===== src/rtl/mips_ctrl_pkg.sv =====
// Shared encodings for the multicycle MIPS main control: opcodes, FSM states,
// ALUOp codes and the packed control vector produced by the output decoder.
package mips_ctrl_pkg;

    localparam logic [5:0] OP_RTYPE = 6'b000000;
    localparam logic [5:0] OP_LW    = 6'b100011;
    localparam logic [5:0] OP_SW    = 6'b101011;
    localparam logic [5:0] OP_BEQ   = 6'b000100;
    localparam logic [5:0] OP_J     = 6'b000010;
    localparam logic [5:0] OP_ADDI  = 6'b001000;

    localparam logic [1:0] ALUOP_ADD   = 2'b00;
    localparam logic [1:0] ALUOP_SUB   = 2'b01;
    localparam logic [1:0] ALUOP_FUNCT = 2'b10;

    typedef enum logic [3:0] {
        FETCH  = 4'd0,
        DECODE = 4'd1,
        MEMADR = 4'd2,
        MEMRD  = 4'd3,
        MEMWB  = 4'd4,
        MEMWR  = 4'd5,
        EXEC   = 4'd6,
        ALUWB  = 4'd7,
        ADDIWB = 4'd8,
        BRANCH = 4'd9,
        JUMP   = 4'd10
    } state_e;

    // Raw per-state controls before mem_ready gating and reset forcing.
    typedef struct packed {
        logic       pc_write;
        logic       pc_write_cond;
        logic       i_or_d;
        logic       mem_read;
        logic       mem_write;
        logic       ir_write;
        logic       mem_to_reg;
        logic       reg_dst;
        logic       reg_write;
        logic       alu_src_a;
        logic [1:0] alu_src_b;
        logic [1:0] alu_op;
        logic [1:0] pc_source;
        logic       instr_done;
    } ctrl_t;

endpackage


===== src/rtl/mc_output_decode.sv =====
// Moore output table: maps the current state to its raw control vector.
module mc_output_decode
    import mips_ctrl_pkg::*;
(
    input  state_e state,
    output ctrl_t  ctrl
);

    // Every field defaults to 0; each state only sets what it drives.
    always_comb begin
        ctrl = '0;
        case (state)
            FETCH: begin
                ctrl.mem_read  = 1'b1;
                ctrl.alu_src_b = 2'b01;
                ctrl.alu_op    = ALUOP_ADD;
                ctrl.ir_write  = 1'b1;
                ctrl.pc_write  = 1'b1;
            end
            DECODE: begin
                ctrl.alu_src_b = 2'b11;
                ctrl.alu_op    = ALUOP_ADD;
            end
            MEMADR: begin
                ctrl.alu_src_a = 1'b1;
                ctrl.alu_src_b = 2'b10;
                ctrl.alu_op    = ALUOP_ADD;
            end
            MEMRD: begin
                ctrl.mem_read = 1'b1;
                ctrl.i_or_d   = 1'b1;
            end
            MEMWB: begin
                ctrl.mem_to_reg = 1'b1;
                ctrl.reg_write  = 1'b1;
                ctrl.instr_done = 1'b1;
            end
            MEMWR: begin
                ctrl.mem_write = 1'b1;
                ctrl.i_or_d    = 1'b1;
            end
            EXEC: begin
                ctrl.alu_src_a = 1'b1;
                ctrl.alu_src_b = 2'b00;
                ctrl.alu_op    = ALUOP_FUNCT;
            end
            ALUWB: begin
                ctrl.reg_dst    = 1'b1;
                ctrl.reg_write  = 1'b1;
                ctrl.instr_done = 1'b1;
            end
            ADDIWB: begin
                ctrl.reg_write  = 1'b1;
                ctrl.instr_done = 1'b1;
            end
            BRANCH: begin
                ctrl.alu_src_a     = 1'b1;
                ctrl.alu_src_b     = 2'b00;
                ctrl.alu_op        = ALUOP_SUB;
                ctrl.pc_source     = 2'b01;
                ctrl.pc_write_cond = 1'b1;
                ctrl.instr_done    = 1'b1;
            end
            JUMP: begin
                ctrl.pc_source  = 2'b10;
                ctrl.pc_write   = 1'b1;
                ctrl.instr_done = 1'b1;
            end
            default: ctrl = '0;
        endcase
    end

endmodule


===== src/rtl/multicycle_main_control.sv =====
// Multicycle MIPS main control: state register, next-state logic,
// mem_ready gating, reset forcing of strobes and retired-instruction counter.
//
// state  | meaning
// FETCH  | read instruction at PC, PC+4 (IR/PC load when mem_ready)
// DECODE | register read, branch target calc, dispatch on opcode
// MEMADR | effective address / addi sum
// MEMRD  | load data read, held until mem_ready
// MEMWB  | load data written to rt
// MEMWR  | store write, held until mem_ready (retires on ready)
// EXEC   | R-type ALU operation
// ALUWB  | R-type result written to rd
// ADDIWB | addi result written to rt
// BRANCH | beq compare, conditional PC load
// JUMP   | PC load from jump target
module multicycle_main_control
    import mips_ctrl_pkg::*;
#(
    parameter int CNT_W = 32
) (
    input  logic             clk,
    input  logic             reset,
    input  logic [5:0]       opcode,
    input  logic             mem_ready,
    output logic             PCWrite,
    output logic             PCWriteCond,
    output logic             IorD,
    output logic             MemRead,
    output logic             MemWrite,
    output logic             IRWrite,
    output logic             MemtoReg,
    output logic             RegDst,
    output logic             RegWrite,
    output logic             ALUSrcA,
    output logic [1:0]       ALUSrcB,
    output logic [1:0]       ALUOp_sig,
    output logic [1:0]       PCSource,
    output logic             illegal_op,
    output logic             instr_done,
    output logic [CNT_W-1:0] retired
);

    state_e           state_q, state_d;
    logic [CNT_W-1:0] retired_q, retired_d;
    ctrl_t            ctrl;
    logic             illegal_raw;
    logic             done_raw;
    logic             fetch_gate;

    mc_output_decode u_output_decode (
        .state (state_q),
        .ctrl  (ctrl)
    );

    // Next-state selection; the IR holds the opcode stable after FETCH.
    always_comb begin
        state_d     = state_q;
        illegal_raw = 1'b0;
        case (state_q)
            FETCH:  if (mem_ready) state_d = DECODE;
            DECODE: begin
                case (opcode)
                    OP_LW, OP_SW, OP_ADDI: state_d = MEMADR;
                    OP_RTYPE:              state_d = EXEC;
                    OP_BEQ:                state_d = BRANCH;
                    OP_J:                  state_d = JUMP;
                    default: begin
                        state_d     = FETCH;
                        illegal_raw = 1'b1;
                    end
                endcase
            end
            MEMADR: begin
                case (opcode)
                    OP_LW:   state_d = MEMRD;
                    OP_SW:   state_d = MEMWR;
                    OP_ADDI: state_d = ADDIWB;
                    default: state_d = FETCH;
                endcase
            end
            MEMRD:  if (mem_ready) state_d = MEMWB;
            MEMWR:  if (mem_ready) state_d = FETCH;
            EXEC:   state_d = ALUWB;
            MEMWB, ALUWB, ADDIWB, BRANCH, JUMP: state_d = FETCH;
            default: state_d = FETCH;
        endcase
    end

    // A store retires on the cycle memory accepts it; FETCH loads wait for ready.
    always_comb begin
        done_raw   = ctrl.instr_done | ((state_q == MEMWR) & mem_ready);
        fetch_gate = (state_q != FETCH) | mem_ready;
        retired_d  = done_raw ? retired_q + CNT_W'(1) : retired_q;
    end

    // State and counter registers; reset aborts any instruction in flight.
    always_ff @(posedge clk or posedge reset) begin
        if (reset) begin
            state_q   <= FETCH;
            retired_q <= '0;
        end else begin
            state_q   <= state_d;
            retired_q <= retired_d;
        end
    end

    // Strobes are forced low while reset is high; selects already show FETCH.
    assign PCWrite     = ~reset & ctrl.pc_write & fetch_gate;
    assign IRWrite     = ~reset & ctrl.ir_write & fetch_gate;
    assign PCWriteCond = ~reset & ctrl.pc_write_cond;
    assign MemRead     = ~reset & ctrl.mem_read;
    assign MemWrite    = ~reset & ctrl.mem_write;
    assign RegWrite    = ~reset & ctrl.reg_write;
    assign illegal_op  = ~reset & illegal_raw;
    assign instr_done  = ~reset & done_raw;
    assign IorD        = ctrl.i_or_d;
    assign MemtoReg    = ctrl.mem_to_reg;
    assign RegDst      = ctrl.reg_dst;
    assign ALUSrcA     = ctrl.alu_src_a;
    assign ALUSrcB     = ctrl.alu_src_b;
    assign ALUOp_sig   = ctrl.alu_op;
    assign PCSource    = ctrl.pc_source;
    assign retired     = retired_q;

endmodule


===== config.mk =====
export PLATFORM = asap7
export DESIGN_NAME = multicycle_main_control
export DESIGN_NICKNAME = d
export VERILOG_FILES = /design/src/rtl/mips_ctrl_pkg.sv /design/src/rtl/mc_output_decode.sv /design/src/rtl/multicycle_main_control.sv
export SDC_FILE = /design/constraint.sdc
export NUM_CORES = 1
export LEC_CHECK = 0
export BUFFER_PORTS_ARGS = -buffer_cell BUFx2_ASAP7_75t_R
export CAP_MARGIN = 10
export CORE_AREA = 1.2 1.2 14.4 11.3
export CORNER = TC
export CTS_CLUSTER_SIZE = 30
export DETAILED_ROUTE_END_ITERATION = 10
export DIE_AREA = 0 0 15.6 12.5
export GPL_TIMING_DRIVEN = 0
export MAX_ROUTING_LAYER = M5
export PLACE_DENSITY_LB_ADDON = 0.25
export SLEW_MARGIN = 25
export SYNTH_ARGS = -nofsm -noshare
export SYNTH_HDL_FRONTEND = slang
export SYNTH_SLANG_ARGS = --single-unit

===== constraint.sdc =====
# times in ps, capacitances in fF
create_clock -name clk -period 380 [get_ports clk]
set_input_delay 76 -clock clk [delete_from_list [all_inputs] [get_ports clk]]
set_output_delay 76 -clock clk [all_outputs]
set_load 2 [all_outputs]

* Word-level counts from Yosys, hierarchy flattened
Cells that the tools add are included.
Widths: inputs -> output; s select.
** Storage, ports and cells
- Logic and storage cells :: 68
- Input bits :: 9
- ROM bits :: 0
- Bits in writable memories :: 0
- Register bits :: 36
- Output and inout port bits :: 50
- Latch bits :: 0
- Memories :: 0
** Cells by class
- Multipliers :: 0
- Bitwise logic cells :: 14
- Shift operators :: 0
- Reductions and logical operators :: 12
- Multiplexer cells :: 21
- Divide/modulo/power cells :: 0
- $lt $le $gt $ge :: 0
- Eq/ne operators :: 18
- Add/sub/neg operators :: 1
** Operators with widths (number)
- $add 32x1->32 const B :: 1
- $pmux 4 s6 :: 1
- $pmux 4 s5 :: 1
- $eq 4x3->1 const B :: 4
- $pmux 4 s4 :: 1
- $mux 1 :: 13
- $eq 4x4->1 const B :: 3
- $eq 6x6->1 const B :: 2
- $mux 4 :: 3
- $pmux 4 s3 :: 1
- $and 1x1->1 :: 11
- $reduce_or 3->1 :: 3
- $eq 4x2->1 const B :: 2
- $eq 6x2->1 const B :: 1
- $eq 6x3->1 const B :: 1
- $eq 6x4->1 const B :: 1
- $logic_not 6->1 :: 1
- $ne 2x2->1 const B :: 3
- $reduce_or 2->1 :: 3
- $reduce_or 6->1 :: 1
- $reduce_or 5->1 :: 1
- $eq 4x1->1 const B :: 1
- $logic_not 4->1 :: 1
- $pmux 2 s2 :: 1
- 4 further kinds :: 5

* Depth between registers and ports, before layout
Gate-level depths: netlist of run 1.
- Word-level depth :: 5
- Mapped depth :: 7
- Depth with buffers taken out :: 5

* Hierarchy
A second synthesis of run 1 with hierarchy kept.
** Second synthesis, totals
- Cells, all modules :: 254
- Area, all modules :: 34.394 um^2
** Modules (own cells, without submodules)
- multicycle_main_control :: sequential area each 13.647 um^2, area an instance 30.982 um^2, instances 1, cells each 217
- mc_output_decode :: sequential area each 0.000 um^2, area an instance 3.412 um^2, instances 1, cells each 37

* Worst setup path after synthesis of run 1
Ideal clock, no wire load.
- Path kind :: input-to-output
- Start point :: in reset
- End point :: out PCWrite
- Buffers on the path :: 0
- Arrival time :: 257.1 ps
- Stages :: 2
- Path slack :: 46.9 ps
- Data required time :: 304.0 ps
- Cell sequence :: INVx1 > AND4x1
** On the way
- Longest elaborated chain between the ends :: 3
** Ends and longest elaborated chain
- start: declaration :: line multicycle_main_control.sv:22 : input logic reset,
- $not 1->1 :: line multicycle_main_control.sv:108 : assign PCWrite = ~reset & ctrl.pc_write & fetch_gate;
- $and 1x1->1 (2 in a row) :: line multicycle_main_control.sv:108
- end: declaration :: line multicycle_main_control.sv:25 : output logic PCWrite,
No other way between the ends.

* Final worst setup path of run 1
- Start point :: reg state_q[3]
- End point :: out instr_done
** On the way
- Longest elaborated chain between the ends :: 5
- Elaborated cells on any way between the ends :: 11
- Classes of those cells :: eq/ne (6); mux (1); bitwise (3); reduce/logical (1)
** Ends and longest elaborated chain
- start: declaration :: line multicycle_main_control.sv:43 : state_e state_q, state_d;
- start signal: assignment :: line multicycle_main_control.sv:102 : state_q <= state_d;
- $eq 4x3->1 or $eq 4x4->1 (tied branches) :: line mc_output_decode.sv:12 : case (state)
- $reduce_or 5->1 (no line)
- $mux 1 :: line mc_output_decode.sv:12
- $or 1x1->1 (*) :: line multicycle_main_control.sv:91 : done_raw = ctrl.instr_done | ((state_q == MEMWR) & mem_ready);
- $and 1x1->1 (*) :: line multicycle_main_control.sv:115 : assign instr_done = ~reset & done_raw;
- end: declaration :: line multicycle_main_control.sv:39 : output logic instr_done,
Mark *: on every way between the ends. The rest lies on a longest branch, timed or not.

==> impl_metrics.toml, run 1 <==
[timing]
hold_viol_final = 0
min_period_ps = 370
tns_ps = 0
setup_viol = 0
fmax_mhz = 2710
worst_slack_ps = 10.4
slew_viol_final = 0
worstMarginPinSlew_ps = 99.7
rsz0062_at_grt = "no"
relSlewSlack_pct = 68.9
fin_crit_sh_pct = 97.3
skew_ps = 3.81

[global_route]
grt_pass1_vias = 2592
gr-total-overflow = 0
grt_first_pass_wirelength_mm = 1.30
grt_max_degree = 22
grt_use_total_pct = 6.78

[clocking]
clkLatencyLatePin_ps = 57
clock-root-buffer = "BUFx4"
cts-htree-levels = 2
tritoncts = "done"
clock_path_buffers = 2
path_clk_slew_ps = 23
cts_made_buffers = 5
cts_sinks = 36

[finish]
multi_input_area_um2 = 18.2
fin_cells = 434
ff_latch_area_um2 = 13.6
antenna_cells = 0
fillers = 658
syn_to_final_growth_pct = 26.9
nets = 370
fin_area_um2 = 43.8
drive_gt1_share_pct = 37.0

[drt]
drt_iter0_drc = 74
wl_um = 823
wl_per_cell_um = 1.90
via_per_inst = 6.25
ant_nets = 0
drc = 0
vias = 2714
dr.pass1.iters = 3

[floorplan]
coreArea_um2 = 128
die_width_um = 15.6
die-height_um = 12.5
die_area_um2 = 195
start_util_pct = 27.1
io_pins = 59
core.rowCount = 36

[synth]
syn_area_um2 = 34.5
syn_inst = 257
yosys.cell_types.count = 27
synth_top_cell_area_share_pct = 39.5
yosys-top-cells-area = "DFFASRHQNx1 (40%), XNOR2x2 (13%), OR4x1 (6.8%), INVx1 (5.7%), OR3x1 (5.1%)"
synth_most_common_cell = "INVx1"
synthTopCellsByCount = "INVx1 (45), DFFASRHQNx1 (36), XNOR2x2 (27)"
yosys_warnings = 1
synth.yosys.seq_area_share_pct = 39.5
synth-seq-cells = 36
postSynthAreaPerCell_um2 = 0.134
synthFlopType = "DFFASRHQNx1"
synthArstFlopShare_pct = 100
yosysTopAreaCell = "DFFASRHQNx1"

[status]
status = "complete, no violations"

[placed_design]
place_area_um2 = 42.7
preCtsSetupSlack_ps = 34.2
routabilityCongestion = 0.622
dp_hpwl_um = 641
io_buffer_count = 58
dp_cells = 423

[hold_path]
min_path_type = "in2async"

[critical_path]
max_stage_delay_ps = 74
cpMaxStageDelayCell = "DFFASRHQNx1"
crit_family = "flip-flops"
endpoint_kind = "output pin"
path_class = "reg2out"
start_kind = "register"
path_buf_inv = 3
cp.arrival_ps = 294
worst-path-max-fanout = 10
cp_data_required_time_ps = 304
cp_cell_sequence = "BUFx3, OA211x2, AO22x1, BUFx6f, AND2x2, BUFx2"

[power_and_ir_drop]
power_uw = 407
p_per_area_nw_per_um2 = 9290
ir_drop_v = 0.00176
leakage_uw = 0.0354

[run]
cap_viol_max_count = 0
## through the flow
step | util (%) | hold WS (ps)
finish | 34.4 | 41.6
global route | 34.4 | 41.8
CTS | 34.3 | 41.1
detailed placement | 33.4 | 65.9
global placement | 33.2 | 65.5
floorplan | - | 72.0
## path summary, 6_finish.rpt
path / from / endpoint / slack, ps / cells after the start
worst min register to register: retired[31] / retired[31] / 64 / 2
worst max-delay path: state_q[3] / instr_done / 10 / 6
min in group clk: opcode[4] / state_q[1] / 53 / 3
worst max register to register: retired[4] / retired[13] / 56 / 6
worst min-delay path: reset / state_q[1] / 42 / 2
max in group asynchronous: reset / retired[11] / 269 / 3
## layout by cell type (no fill, tap or decap), types with 3 or more instances in the layout
master / instances
INVx3: 4
NAND2x1: 4
OR3x1: 20
XNOR2x2: 27
OR2x2: 5
AND3x1: 13
BUFx4: 5
INVx1: 43
OR4x1: 23
NOR2x1: 14
OR5x1: 12
AND2x2: 10
OA21x2: 7
XNOR2x1: 3
AND4x1: 5
TIEHIx1: 36
AOI21x1: 4
BUFx2: 65
DFFASRHQNx1: 36
AO21x1: 7
BUFx3: 3
## worst reg2reg max path, delay by kind of cell, from the launching register on
| kind | cells | stage delay, ps |
|---|---|---|
| and+or+nand+nor | 4 | 176 |
| DFF | 1 | 76 |
| buffers and inverters | 1 | 34 |
| AOI/OAI and AO/OA | 1 | 24 |
## cell type report
cell class                      count  area share, %
Multi-Input combinational cell    165           41.4
Inverter                           46           4.72
Clock inverter                      3          0.499
Timing Repair Buffer               62           10.8
Tap cell                           72           4.79
Sequential cell                    36           31.1
Buffer                              9           1.83
Tie cell                           36           3.59
Clock buffer                        5           1.16
## routing by layer
metal  vias to the layer above  global-route usage (%)  routed length (µm)  share of wire, %
M1                        1044                       -                   -                 -
M2                        1458                    12.7                 366                44
M3                         166                    8.93                 333                40
M4                          46                    1.97                  75               9.1
M5                           0                    2.06                  48               5.8
M6                           0                       -                   0                 0
M7                           -                       -                   0                 0
## flip-flops by register name, indices dropped and copies added, names as in the netlist
register  flops
retired      32
state_q       4
## cells by family (layout without fill, tap and decap cells)
group                  count (synthesis)  count (layout)  synth area share, %
AO/OA/AOI/OAI                         25              25                 7.77
buffers and inverters                 55             125                 7.77
flip-flops                            36              36                 39.5
XOR/XNOR                              31              31                 14.5
other                                  1              36                0.127
AND/OR/NAND/NOR                      109             109                 30.3
## power by group
part / internal (µW) / total (µW) / switching, µW
Combinational: 99.5 / 221 / 121
Sequential: 102 / 118 / 15.9
Clock: 27.1 / 68.2 / 41.1
## repair_timing
action	CTS	global route
pin swaps	0	0
setup endpoints to repair	2	1
hold buffers	0	0
gates resized for setup	3	3
setup buffers	3	0
No activity file was read; power rests on OpenSTA's default activity.
==> run 2: changes to the inputs <==
CORE_AREA = 1.2 1.2 12.7 12.9   (was 1.2 1.2 14.4 11.3)
DIE_AREA = 0 0 13.9 14.1   (was 0 0 15.6 12.5)
==> run 2 against run 1 <==
Total power increased by 1.4%. Critical path type unchanged. Register-to-register slack about the same. Global-route usage increased by 0.090 points. Worst hold slack got worse by 0.21 ps. Combinational power about the same. Sequential power about the same. Die area increased by 0.51%. Flip-flop and latch count unchanged. Wire length increased by 0.36%. Non-clock buffer count unchanged.
==> impl_metrics.toml, run 2 (synthesis gave the netlist of run 1 again) <==
[drt]
drc = 0
ant_nets = 0
wl_um = 826
drt_iter0_drc = 27
dr.pass1.iters = 3
via_per_inst = 5.96
wl_per_cell_um = 1.85
vias = 2659

[finish]
fin_cells = 446
fin_util_pct = 34.1
nets = 370
syn_to_final_growth_pct = 28.3
antenna_cells = 0
layout_commonest_cell = "BUFx2"
drive_gt1_share_pct = 36.7
final_cell_mix = "BUFx2 (66), INVx1 (44), DFFASRHQNx1 (36), TIEHIx1 (36), XNOR2x2 (27)"
largest_reg_flops = 32

[floorplan]
die_width_um = 13.9
core.rowCount = 42
coreArea_um2 = 130
die_area_um2 = 196
die-height_um = 14.1
start_util_pct = 26.6
io_pins = 59

[placed_design]
io_buffer_count = 58
routabilityCongestion = 0.565
dp_cells = 435
preCtsSetupSlack_ps = 25.3
dp_hpwl_um = 643

[power_and_ir_drop]
p_per_area_nw_per_um2 = 9320
leakage_uw = 0.0356
ir_drop_v = 0.00190
power_uw = 413

[critical_path]
endpoint_kind = "output pin"
max_stage_delay_ps = 61
regToRegSetupSlack_ps = 57
r2r_cells = 6
start_kind = "register"
path_class = "reg2out"
crit_family = "buffers and inverters"
cp.arrival_ps = 292
cp_cell_sequence = "BUFx6f, INVx3, OA211x2, AO22x1, BUFx6f, AND2x2, BUFx2"
crit_top_cell = "BUFx6f"
worst-path-max-fanout = 10
cpMaxStageDelayCell = "DFFASRHQNx1"
cp_data_required_time_ps = 304
r2r-start = "retired[4]"
path_buf_inv = 4
rr_endpoint = "retired[24]"

[global_route]
grt_first_pass_wirelength_mm = 1.31
grt_max_degree = 24
grt_use_total_pct = 6.87
grt_pass1_vias = 2582
gr-total-overflow = 0

[timing]
hold_viol_final = 0
fin_crit_sh_pct = 96.8
slew_viol_final = 0
rsz0062_at_grt = "no"
worstMarginPinSlew_ps = 91.8
fmax_mhz = 2720
skew_ps = 3.56
relSlewSlack_pct = 71.3
setup_viol = 0
min_period_ps = 368
worst_slack_ps = 12.0
tns_ps = 0

[clocking]
path_clk_slew_ps = 22
clock-root-buffer = "BUFx4"
cts_made_buffers = 5
cts_sinks = 36
tritoncts = "done"
clkLatencyLatePin_ps = 55
clock_path_buffers = 2
cts-htree-levels = 2
hold_buffers = 0

[status]
status = "complete, no violations"

[hold_path]
min_path_type = "in2async"

[run]
cap_viol_max_count = 0
-- run 2: area by class of cell --
class                      instances  area, µm²
timing repair buffer              62       4.75
inverter                          46       2.06
tie                               36       1.57
tap                               84       2.45
buffer                             9      0.816
clock buffer                       8      0.831
sequential                        36       13.6
fill                             668       85.5
multi-input combinational        165       18.2
-- run 2: worst max path at each step --
stage	start	depth (start not counted)	endpoint	slack, ps
after CTS	state_q[0]	7	instr_done	5
after detailed placement	state_q[3]	6	instr_done	25
after global placement	reset	4	PCWrite	-31
after floorplan	reset	2	PCWrite	47
final	state_q[0]	7	instr_done	12
after global routing	state_q[0]	7	instr_done	0.9
-- run 2: where the power goes --
group,internal [µW],switching (µW),total [µW]
registers,102,15.5,118
logic,99.9,121,221
clock network,37.7,36.0,73.7
total,240,173,413
-- run 2: repair_timing --
item                                    CTS  global route
gates cloned                              0             0
hold endpoints to repair                  0             0
setup buffers                             3             0
endpoints found under the setup margin    2             2
resized for setup                         4             2
pin swaps                                 0             0
-- run 2: metal layers --
layer | track usage [%] | routed length, µm | vias to the layer above | part of all wire, %
M6 | - | 0 | 0 | 0
M5 | 1.05 | 15 | 0 | 1.8
M3 | 10.8 | 412 | 129 | 50
M2 | 12.1 | 347 | 1462 | 42
M1 | - | - | 1042 | -
M7 | - | 0 | - | 0
M4 | 1.61 | 50 | 26 | 6.1
-- run 2: per-stage QoR --
| step | hold WS, ps | area (µm²) |
|---|---|---|
| after global routing | 41.9 | 44.3 |
| final | 41.4 | 44.3 |
| after CTS | 41.1 | 44.3 |
| after detailed placement | 66.0 | 43.0 |
| after global placement | 65.7 | 42.7 |
| after floorplan | 72.0 | 36.1 |
-- run 2: worst register-to-register path: stages (launching register included) --
cell	delay (ps)
DFFASRHQNx1	75
OR5x1	71
OR2x2	35
BUFx2	34
NOR2x1	34
AND3x1	33
XNOR2x2	24
==> run 3: changes to the inputs <==
GPL_TIMING_DRIVEN = not set   (was 0)
MAX_ROUTING_LAYER = not set   (was M5)
==> run 3 against run 2 <==
Combinational power decreased by 3%. Core utilization shrank 0.27 points. Setup slack better by 0.37 ps. Critical path type unchanged. Highest routed layer unchanged.
==> impl_metrics.toml, run 3 (synthesis gave the netlist of run 1 again) <==
[timing]
relSlewSlack_pct = 66.2
setup_viol = 0
fmax_mhz = 2720
timing.hold.ws_ps = 55.0
skew_ps = 3.66
tns_ps = 0
fin_crit_sh_pct = 96.8
worstMarginPinSlew_ps = 108
slew_viol_final = 0
rsz0062_at_grt = "no"
min_period_ps = 368
hold_viol_final = 0

[critical_path]
worst-path-max-fanout = 6
crit_path_end = "RegWrite"
max_stage_delay_ps = 81
regToRegSetupSlack_ps = 54
endpoint_kind = "output pin"
r2r_cells = 5
crit_top_cell = "INVx1"
path_class = "reg2out"
cp_cell_sequence = "INVx1, AND2x2, OR4x1, INVx1, OA21x2, BUFx2"
start_kind = "register"
startpoint = "state_q[1]"
cp.arrival_ps = 292
r2r-start = "retired[4]"
cpMaxStageDelayCell = "DFFASRHQNx1"
rr_endpoint = "retired[21]"
cp_data_required_time_ps = 304

[finish]
largest_reg_flops = 32
final_cell_mix = "BUFx2 (58), INVx1 (45), DFFASRHQNx1 (36), TIEHIx1 (36), XNOR2x2 (27)"
drive_gt1_share_pct = 35.6
layout_commonest_cell = "BUFx2"
antenna_cells = 0
syn_to_final_growth_pct = 27.2
nets = 365

[power_and_ir_drop]
p_sw_uw = 171
switching_share_pct = 40.3
p_per_area_nw_per_um2 = 9650
power_frac_seq_pct = 27.9
internal_power_uw = 253
power_frac_comb_pct = 50.5
pwr-share-clk_pct = 21.6
ir_drop_v = 0.00227
leakage_uw = 0.0350

[clocking]
clock_path_buffers = 2
hold_buffers = 0
cts-htree-levels = 2
tritoncts = "done"
clock-root-buffer = "BUFx4"
path_clk_slew_ps = 22
cts_made_buffers = 5
cts_setup_buffers = 0
cts_sinks = 36
clkLatencyLatePin_ps = 56
cts_resized = 0

[global_route]
gr-total-overflow = 0
grt_use_total_pct = 5.15
grt_max_degree = 37
grt_pass1_vias = 2589
grt_first_pass_wirelength_mm = 1.31

[floorplan]
coreArea_um2 = 130
io_pins = 59
die-height_um = 14.1
core.rowCount = 42
start_util_pct = 26.6
die_width_um = 13.9
die_area_um2 = 196

[hold_path]
hold_start = "opcode[4]"
min_path_type = "in2reg"

[placed_design]
routabilityCongestion = 0.534
io_buffer_count = 58
dp_hpwl_um = 635

[drt]
vias = 2733
drt_iter0_drc = 87
ant_nets = 0
via_per_inst = 6.20
drc = 0
wl_um = 811
dr.pass1.iters = 2
wl_per_cell_um = 1.84

[status]
status = "complete, no violations"

[run]
cap_viol_max_count = 0
-- run 3: cell count changes in the layout (fill, tap and decap cells not counted), sizes merged --
cell  before  now
BUF       79   74
-- run 3: worst min-delay path by stage --
| stage | slack [ps] | cells past startpoint | end |
|---|---|---|---|
| 2_1_floorplan | 72 | 2 | retired[31] |
| 3_3_place_gp | 66 | 2 | retired[31] |
| 3_5_place_dp | 66 | 2 | retired[31] |
| 4_1_cts | 55 | 3 | state_q[1] |
| 5_1_grt | 55 | 3 | state_q[1] |
| 6_report | 55 | 3 | state_q[1] |
-- run 3: power by group through the flow --
stage / clock [µW] / sequential (µW) / combinational (µW)
2_1_floorplan: 0 / 118 / 164
3_3_place_gp: 0 / 120 / 215
3_5_place_dp: 0 / 121 / 215
4_1_cts: 93.8 / 118 / 216
5_1_grt: 97.1 / 119 / 227
6_report: 91.7 / 118 / 214
-- run 3: critical path: cells and delay by family, from the launching register on --
family          cells  cell delay [ps]
flops               1               81
buf+inv             3               59
compound gates      1               20
simple gates        2               74
-- run 3: cell type report --
class / instances / area (µm²)
fillers: 685 / 85.9
multi-input cells: 165 / 18.2
flip-flops and latches: 36 / 13.6
repair buffers: 66 / 4.99
well taps: 84 / 2.45
inverters: 46 / 2.03
tie cells: 36 / 1.57
clock buffers: 8 / 1.09
-- run 3: per-stage QoR --
stage | area, µm² | setup WS [ps] | cells | util, % | power, µW
after floorplan | 36.1 | 46.9 | 292 | - | 282
after global placement | 42.8 | 60.3 | 433 | 33.0 | 336
final | 43.9 | 12.3 | 441 | 33.8 | 424
after CTS | 43.9 | 13.4 | 441 | 33.8 | 428
after global routing | 43.9 | 3.64 | 441 | 33.8 | 443
after detailed placement | 42.8 | 57.6 | 433 | 33.0 | 336
-- run 3: routing by layer --
metal,up-vias,wire (µm),GRT usage [%]
M1,1035,-,-
M5,0,16,1.22
M6,0,0,0
M7,-,0,0
M2,1526,337,11.6
M3,146,400,10.5
M4,26,57,1.73
